==> src/rtl/paq_pkg.sv <==
// rtl/paq_pkg.sv - shared constants and slot addressing for the 2-bit to 8-bit packer
package paq_pkg;

    localparam int SYM_W  = 2;
    localparam int N_SYM  = 4;
    localparam int WORD_W = SYM_W * N_SYM;
    localparam int CNT_W  = $clog2(N_SYM);

    // Bit offset of symbol slot cnt; MSB-first mirrors the slot order.
    function automatic int slot_lo(input int cnt, input bit lsb_first,
                                   input int sym_w = SYM_W, input int n_sym = N_SYM);
        return lsb_first ? cnt * sym_w : (n_sym - 1 - cnt) * sym_w;
    endfunction

endpackage

==> src/rtl/paq_reg_salida.sv <==
// rtl/paq_reg_salida.sv - valid/ready output holding register for packed words
module paq_reg_salida #(
    parameter int WORD_W = 8
) (
    input  logic              clk,
    input  logic              reset_L,
    input  logic              load,
    input  logic [WORD_W-1:0] word,
    input  logic              ready_in,
    output logic              valid_out,
    output logic [WORD_W-1:0] data_out,
    output logic              busy
);

    logic              valid_q, valid_d;
    logic [WORD_W-1:0] data_q, data_d;

    always_comb begin
        valid_d = valid_q;
        data_d  = data_q;
        if (load) begin
            valid_d = 1'b1;
            data_d  = word;
        end else if (valid_q && ready_in) begin
            valid_d = 1'b0;
        end
    end

    always_ff @(posedge clk or posedge reset_L) begin
        if (reset_L) begin
            valid_q <= 1'b0;
            data_q  <= '0;
        end else begin
            valid_q <= valid_d;
            data_q  <= data_d;
        end
    end

    assign valid_out = valid_q;
    assign data_out  = data_q;
    assign busy      = valid_q && !ready_in;

endmodule

==> src/rtl/paq_2b_a_8b.sv <==
// rtl/paq_2b_a_8b.sv - packs consecutive narrow symbols into a word with valid/ready output
module paq_2b_a_8b #(
    parameter int SYM_W     = paq_pkg::SYM_W,
    parameter int N_SYM     = paq_pkg::N_SYM,
    parameter int LSB_FIRST = 1
) (
    input  logic                   clk,
    input  logic                   reset_L,
    input  logic                   valid_in,
    input  logic [SYM_W-1:0]       data_in,
    output logic                   ready_out,
    output logic                   valid_out,
    output logic [SYM_W*N_SYM-1:0] data_out,
    input  logic                   ready_in
);
    import paq_pkg::*;

    localparam int W_W = SYM_W * N_SYM;
    localparam int C_W = $clog2(N_SYM);
    localparam logic [C_W-1:0] LAST = C_W'(N_SYM - 1);

    logic [C_W-1:0] cnt_q, cnt_d;
    logic [W_W-1:0] partial_q, partial_d;
    logic [W_W-1:0] merged;
    logic           busy;
    logic           accept;
    logic           load;

    // Only a completing accept writes the output register, so only it must wait.
    assign ready_out = !(cnt_q == LAST && busy);
    assign accept    = valid_in && ready_out;
    assign load      = accept && (cnt_q == LAST);

    always_comb begin
        merged = partial_q;
        merged[slot_lo(int'(cnt_q), LSB_FIRST != 0, SYM_W, N_SYM) +: SYM_W] = data_in;
        cnt_d     = cnt_q;
        partial_d = partial_q;
        if (accept) begin
            if (cnt_q == LAST) begin
                cnt_d     = '0;
                partial_d = '0;
            end else begin
                cnt_d     = cnt_q + C_W'(1);
                partial_d = merged;
            end
        end
    end

    always_ff @(posedge clk or posedge reset_L) begin
        if (reset_L) begin
            cnt_q     <= '0;
            partial_q <= '0;
        end else begin
            cnt_q     <= cnt_d;
            partial_q <= partial_d;
        end
    end

    paq_reg_salida #(
        .WORD_W(W_W)
    ) u_reg_salida (
        .clk      (clk),
        .reset_L  (reset_L),
        .load     (load),
        .word     (merged),
        .ready_in (ready_in),
        .valid_out(valid_out),
        .data_out (data_out),
        .busy     (busy)
    );

endmodule

==> config.mk <==
export PLATFORM = ihp-sg13g2
export DESIGN_NAME = paq_2b_a_8b
export DESIGN_NICKNAME = d
export VERILOG_FILES = /design/src/rtl/paq_pkg.sv /design/src/rtl/paq_reg_salida.sv /design/src/rtl/paq_2b_a_8b.sv
export SDC_FILE = /design/constraint.sdc
export NUM_CORES = 1
export LEC_CHECK = 0
export BUFFER_PORTS_ARGS = -buffer_cell sg13g2_buf_2
export CORE_AREA = 24 24 87 90
export DETAILED_ROUTE_END_ITERATION = 6
export DIE_AREA = 0 0 111 114
export GPL_TIMING_DRIVEN = 0
export HOLD_SLACK_MARGIN = 0.06
export PLACE_DENSITY = 0.63
export SYNTH_ARGS = -nofsm -noshare
export SYNTH_HDL_FRONTEND = slang
export SYNTH_HIERARCHICAL = 1
export SYNTH_SLANG_ARGS = --single-unit
export TNS_END_PERCENT = 20
==> constraint.sdc <==
create_clock -name clk -period 1.1 [get_ports clk]
set_input_delay 0.055 -clock clk [delete_from_list [all_inputs] [get_ports clk]]
set_output_delay 0.055 -clock clk [all_outputs]
set_load 0.03 [all_outputs]
==> results of run 1 <==
-- cell usage after synthesis --
cell       n
buf_2      1
mux2_1    14
nand3_1    1
nor2b_1    5
buf_8      1
nor3_1     4
nand2_1    3
inv_2      1
or2_2      1
a21o_1     6
or2_1      1
inv_1      4
buf_16     1
dfrbpq_1  19
nor2_1     6
a221oi_1   2
nand2_2    2
and2_1     1
nor3_2     1
a21oi_1    1
o21ai_1    4
-- per-stage QoR --
stage                     area (um2)  hold WS (ps)  instances  total power, W    util
after floorplan                 1666         189.8         79        0.001971       -
after global placement          1802         268.6         94        0.002169  0.4738
after detailed placement        1838         271.8         99        0.002197  0.4833
after global routing            1872         60.64        105        0.002535  0.4924
final                           1872         84.40        105        0.002403  0.4924
after CTS                       1860         69.21        105        0.002412  0.4890
-- flip-flops by register name, indices dropped and copies added, names as in the netlist --
| register | count |
|---|---|
| u_reg_salida/data_out | 8 |
| cnt_q | 2 |
| partial_q | 8 |
| u_reg_salida/valid_out | 1 |
-- power by group --
| group | switching (W) | internal (W) |
|---|---|---|
| sequential | 0.0000877 | 0.00128 |
| clock | 0.000143 | 0.0000930 |
| combinational | 0.000397 | 0.000397 |
-- area by class of cell --
| class | instances | area, um2 |
|---|---|---|
| Multi-Input combinational cell | 52 | 631.4 |
| Clock buffer | 5 | 45.36 |
| Sequential cell | 19 | 930.8 |
| Fill cell | 220 | 1931 |
| Timing Repair Buffer | 21 | 197.8 |
| Clock inverter | 1 | 5.443 |
| Buffer | 2 | 32.66 |
| Inverter | 5 | 29.03 |
-- critical path, delay by kind of cell (launching register included) --
kind	cells	cell delay, ps
flops	1	210
mux	1	160
buf+inv	4	400
simple gates	1	150
-- worst min-delay path by stage --
stage                 startpoint                  endpoint  slack [ps]  depth (start not counted)
floorplan             data_in[0]              partial_q[0]         190                          2
global placement    partial_q[7]              partial_q[7]         270                          1
detailed placement       reset_L  u_reg_salida/data_out[7]         270                          2
CTS                      reset_L  u_reg_salida/data_out[7]          70                          2
global route             reset_L  u_reg_salida/data_out[7]          60                          2
finish                   reset_L  u_reg_salida/data_out[7]          80                          2
-- timing repair --
item	4_1_cts	5_1_grt
endpoints found under the setup margin	9	8
hold buffers	0	0
endpoints found under the hold margin	0	0
pin swaps	1	0
resized for setup	3	2
setup buffers	1	0
-- metal layers --
metal	up-vias	track usage
Metal1	338	-
Metal5	-	0
Metal2	295	0.07944
Metal3	10	0.05058
Metal4	0	0
-- cells in the final DEF, fill, tap and decap left out, drive strengths merged --
cell type,instances
and2,1
nor3,5
mux2,14
nor2,6
a21oi,1
dfrbpq,19
a21o,6
or2,2
a221oi,2
nand2,5
nand3,1
o21ai,4
inv,6
nor2b,5
buf,28
-- cell families (layout without fill, tap and decap cells) --
family,after synthesis,after routing,share of synthesized area
AO/OA/AOI/OAI,13,13,0.09041
buffers and inverters,8,34,0.06427
flip-flops,19,19,0.5588
multiplexers,14,14,0.1525
AND/OR/NAND/NOR,25,25,0.1340
==> reports/qor.yml, run 1 <==
status: "finished clean"
cts_root_buffer: "buf_2"
maxSlewViolCount: 0
antenna_found_initial: 0
clk_pin_slew_worst_paths_ps: 60
synthTopCellsByArea: "dfrbpq_1 56%, mux2_1 15%, a21o_1 4.6%"
crit_end: "u_reg_salida/data_out[2]"
firstDrtPassIters: 4
pre_cts_ws_ps: -273.0
ys_warn_count: 4
reg2reg_slack_ps: 80
crit_slowest_cell: "dfrbpq_1"
ios: 16
syn-cell-area_um2: 1666
cts_made_buffers: 5
layout-drive-gt1-share: 0.2857
cts_tree: "done"
fp.dieH_um: 114
drt-vias-per-instance: 6.124
min_period_ps: 1017
nets: 112
synth_top_area_share: 0.5588
grt_pass1_vias: 673
peakVddDrop_mv: 2.180
clock_sinks: 19
fp.dieW_um: 111
critPathKind: "register to register"
cp.arrival_ps: 1090
hold_viol: 0
crit_fanout: 8
wl_per_cell_um: 25.44
syn_nets: 85
grt_max_degree: 9
max_freq_mhz: 983.1
clockBufferDepth: 2
num_vias: 643
fin_worst_skew_ps: 6.966
tapCellCount: 0
hold_path_class: "input pin to asynchronous set/reset pin"
die_area_um2: 12650
finalCritPeriodShare: 0.9247
drc: 0
grt_pass1_wl_um: 4176
tightest_slew_ps: 226.9
rows: 16
dr.first_iter.drc_count: 40
setup_viol: 0
io_buffers: 15
netlist_instances: 79
rsz0062_at_grt: "false"
globalplace.congestion: 0.4964
cpMostUsedCell: "buf_8"
rr_startpoint: "cnt_q[1]"
crit_required_ps: 1170
syn_area_per_cell_um2: 21.08
seq_area_frac_synth: 0.5588
core_area_um2: 3803
worst_slack_ps: 82.84
cp-end-kind: "register"
top_layer: "Metal4"
routed_wl_um: 2671
synth_area_leader_cell: "dfrbpq_1"
initial_core_util: 0.4380
startpoint: "cnt_q[1]"
start_kind: "register"
diodes: 0
clk_latency_ps: 190
grt_usage: 0.03155
synth_seq_cells: 19
rr_worst_depth: 6
grt-ovfl-total: 0
h-tree-depth: 2
drv_fanout: 0
tns_ps: 0
timing.rr.end: "u_reg_salida/data_out[2]"
area_growth_pct: 12.42
wl_metal2_um: 1495
power_leakage_nw: 129.6
metal4_length_um: 42
dpl.hpwl_um: 2044
critPathMaxStageDelay_ps: 210
slew_headroom: 0.9095
max_cap_viol_count: 0
power_density_nw_per_um2: 1283
wl_metal3_um: 1133
ant_nets: 0
crit_chain: "buf_8 > buf_2 > inv_2 > nor3_2 > buf_8 > mux2_1"
yosysUniqueCellTypes: 21
No activity file was read; power rests on OpenSTA's default activity.
==> run 2, diff against run 1 <==
SETUP_SLACK_MARGIN = 0.1   (was default)
==> reports/qor.yml, run 2 (synthesized netlist as in run 1, its figures left out) <==
slew_headroom: 0.9097
grt_pass1_vias: 686
grt_max_degree: 9
crit_slowest_cell: "dfrbpq_2"
multi_input_area_um2: 631.4
final_cell_mix: "22 x buf_2, 17 x dfrbpq_1, 14 x mux2_1"
diodes: 0
antenna_found_initial: 0
fin_worst_skew_ps: 8.882
routed_wl_um: 2730
peakVddDrop_mv: 2.041
cpMostUsedCell: "buf_16"
fill_cells: 213
register_area_um2: 934.4
dp.cells: 99
hold_path_class: "input pin to asynchronous set/reset pin"
layout-drive-gt1-share: 0.3178
firstDrtPassIters: 4
instances_no_fill: 107
setup_viol: 0
power_leakage_nw: 126.0
min_period_ps: 998.7
metal4_length_um: 31
hold_viol: 0
h-tree-depth: 2
grt_usage: 0.03246
placed_cell_area_um2: 1838
final_common_cell: "buf_2"
wl_metal2_um: 1548
fp.dieH_um: 114
ios: 16
rows: 16
crit_chain: "buf_8 > buf_16 > inv_4 > nor3_2 > buf_16 > buf_16 > mux2_1"
rsz0062_at_grt: "true"
clock_sinks: 19
core_area_um2: 3803
dr.first_iter.drc_count: 58
drt-vias-per-instance: 5.916
drc: 0
maxSlewViolCount: 0
initial_core_util: 0.4380
cp-end-kind: "register"
critPathMaxStageDelay_ps: 200
nets: 114
max_freq_mhz: 1001
tightest_slew_ps: 226.4
status: "finished clean"
cts_made_buffers: 5
dpl.hpwl_um: 2044
finalCritPeriodShare: 0.9079
drv_fanout: 0
clk_pin_slew_worst_paths_ps: 60
clockBufferDepth: 2
globalplace.congestion: 0.4964
max_cap_viol_count: 0
fp.dieW_um: 111
io_buffers: 15
critPathKind: "register to register"
die_area_um2: 12650
ant_nets: 0
wl_metal3_um: 1150
clk_latency_ps: 190
grt-ovfl-total: 0
cts_tree: "done"
grt_pass1_wl_um: 4291
area_growth_pct: 19.61
cp.arrival_ps: 1070
tapCellCount: 0
wl_per_cell_um: 25.51
power_density_nw_per_um2: 1278
final_area_um2: 1992
num_vias: 633
cts_root_buffer: "buf_2"
crit_fanout: 8
crit_required_ps: 1170
start_kind: "register"
==> run 2: path summary, 6_finish.rpt <==
path	cells past startpoint	slack [ps]	startpoint	endpoint
setup / recovery	7	100	cnt_q[1]	u_reg_salida/data_out[2]
hold / removal	2	80	reset_L	u_reg_salida/data_out[7]
setup reg to reg	7	100	cnt_q[1]	u_reg_salida/data_out[2]
hold reg to reg	1	280	partial_q[6]	partial_q[6]
max in group asynchronous	3	690	reset_L	partial_q[4]
min in group clk	3	90	data_in[1]	partial_q[1]
==> run 2: metrics by stage <==
step	setup WS, ps	util	power, W	setup TNS [ps]	hold slack, ps
final	101.3	0.5239	0.002546	0	80.09
after global routing	58.21	0.5239	0.002677	0	60.20
after CTS	101.2	0.5234	0.002567	0	69.21
after detailed placement	-273.0	0.4833	0.002197	-2096	271.8
after global placement	126.8	0.4738	0.002169	0	268.6
after floorplan	130.0	-	0.001971	0	189.8
==> run 2: per-layer routing <==
| metal | GRT usage | share of wire | up-vias |
|---|---|---|---|
| Metal5 | 0 | 0 | - |
| Metal2 | 0.08253 | 0.57 | 281 |
| Metal1 | - | - | 344 |
| Metal4 | 0 | 0.011 | 0 |
| Metal3 | 0.05144 | 0.42 | 8 |
==> run 2: area by class of cell <==
type                       instances  area share
clock buffer                       5     0.02277
sequential                        19      0.4690
inverter                           5     0.01639
timing repair buffer              22      0.1330
buffer                             3     0.03916
clock inverter                     1    0.002732
multi-input combinational         52      0.3169
==> run 2: timing repair <==
action                                  4_1_cts  5_1_grt
hold buffers                                  0        0
endpoints found under the hold margin         0        0
gates resized for setup                      12        1
setup buffers                                 2        0
pin swaps                                     1        0
endpoints found under the setup margin       10        8
==> run 2: power by group <==
group	internal, W	switching, W	total (W)
Clock	0.0000931	0.000144	0.000237
Sequential	0.00129	0.0000870	0.00138
Combinational	0.000510	0.000423	0.000933
Total	0.00189	0.000654	0.00255
==> run 2: worst max-delay path: cells and delay by family, from the launching register on <==
family                 cells  cell delay, ps
buffers and inverters      5             370
DFF                        1             200
muxes                      1             150
and+or+nand+nor            1             150
==> run 3, diff against run 2 <==
BUFFER_PORTS_ARGS = default   (was -buffer_cell sg13g2_buf_2)
DONT_BUFFER_PORTS = 1   (was default)
PLACE_DENSITY = default   (was 0.63)
==> reports/qor.yml, run 3 (synthesized netlist as in run 1, its figures left out) <==
grt-ovfl-total: 0
num_vias: 621
core_area_um2: 3803
routed_wl_um: 2719
power_leakage_nw: 133.1
crit_required_ps: 1170
drv_fanout: 0
clock_sinks: 19
cts_tree: "done"
die_area_um2: 12650
h-tree-depth: 2
globalplace.congestion: 0.4807
timing.rr.end: "u_reg_salida/data_out[6]"
setup_viol: 0
holdWs_ps: 73.24
critPathTopFamily: "buffers and inverters"
dr.first_iter.drc_count: 34
firstDrtPassIters: 4
diodes: 0
grt_usage: 0.03361
rows: 16
peakVddDrop_mv: 6.421
hold_viol: 0
power_density_nw_per_um2: 1262
cts_made_buffers: 5
hold_path_class: "input pin to register"
area_growth_pct: 14.81
cp.arrival_ps: 1090
slew_headroom: 0.8815
antenna_found_initial: 0
crit_chain: "dlygate4sd3_1 > nand2_2 > nor3_2 > buf_16 > buf_16 > mux2_1"
max_cap_viol_count: 0
finalCritPeriodShare: 0.9264
fin_worst_skew_ps: 13.49
drc: 0
io_buffers: 0
cts_root_buffer: "buf_2"
initial_core_util: 0.4380
grt_max_degree: 9
critPathMaxStageDelay_ps: 390
rsz0062_at_grt: "true"
crit_slowest_cell: "dlygate4sd3_1"
fp.dieW_um: 111
grt_pass1_vias: 656
fp.dieH_um: 114
nets: 104
ios: 16
tightest_slew_ps: 297.2
crit_fanout: 8
clk_pin_slew_worst_paths_ps: 60
min_period_ps: 1019
grt_pass1_wl_um: 4370
status: "finished clean"
wl_per_cell_um: 28.03
layout-drive-gt1-share: 0.1959
reg2reg_slack_ps: 100
clockBufferDepth: 2
crit_end: "u_reg_salida/data_out[6]"
cp-end-kind: "register"
startpoint: "valid_in"
tapCellCount: 0
critPathKind: "input pin to register"
final_cell_mix: "17 x dfrbpq_1, 14 x mux2_1, 7 x buf_2"
rr_worst_depth: 7
worstSetupPathDepth: 6
cpMostUsedCell: "buf_16"
maxSlewViolCount: 0
ant_nets: 0
final_common_cell: "dfrbpq_1"
clk_latency_ps: 190
max_freq_mhz: 981.3
drt-vias-per-instance: 6.402
dpl.hpwl_um: 2022
fin_util: 0.5029
cp.buffers_inverters: 3
start_kind: "input pin"
rr_startpoint: "cnt_q[1]"
-- run 3: through the flow --
stage                     std cells  power (W)  worst slack [ps]  instance area [um2]  TNS (ps)
after global routing             97   0.002541             45.14                 1912         0
final                            97   0.002414             80.99                 1912         0
after global placement           79   0.002062            -18.24                 1666    -91.40
after floorplan                  79   0.001971             130.0                 1666         0
after CTS                        96   0.002428             82.84                 1894         0
after detailed placement         84   0.002102            -254.4                 1702     -1970
-- run 3: tightest hold or removal path, delay by kind of cell --
family / cells / cell delay, ps
simple gates: 2 / 150
compound gates: 1 / 40
-- run 3: cell type report --
cell class / count / area, um2
fillers: 206 / 1891
flip-flops and latches: 19 / 934.4
multi-input cells: 52 / 631.4
repair buffers: 12 / 188.7
plain buffers: 3 / 78.02
clock buffers: 5 / 45.36
inverters: 5 / 29.03
clock inverters: 1 / 5.443
-- run 3: metal layers --
metal   vias up  global-route usage  wire (um)
Metal1      324                   -          -
Metal2      289             0.09024       1545
Metal3        8             0.04973       1144
Metal4        0                   0         28
Metal5        -                   0          0
-- run 3: how the worst min path moves through the flow --
stage | from | to | depth (start not counted)
2_1_floorplan | data_in[0] | partial_q[0] | 2
3_3_place_gp | data_in[1] | partial_q[1] | 2
3_5_place_dp | reset_L | u_reg_salida/data_out[7] | 1
4_1_cts | valid_in | cnt_q[1] | 2
5_1_grt | data_in[0] | u_reg_salida/data_out[4] | 2
6_report | valid_in | partial_q[0] | 3
-- run 3: timing repair --
action,4_1_cts,5_1_grt
setup buffers,2,0
resized for setup,10,1
endpoints found under the hold margin,11,5
pin swaps,2,1
gates cloned,0,0
setup endpoints to repair,20,9
hold buffers,4,1
-- run 3: report_power, final --
part	switching [W]	internal [W]
sequential	0.000232	0.00129
clock	0.000142	0.0000930
combinational	0.000245	0.000410
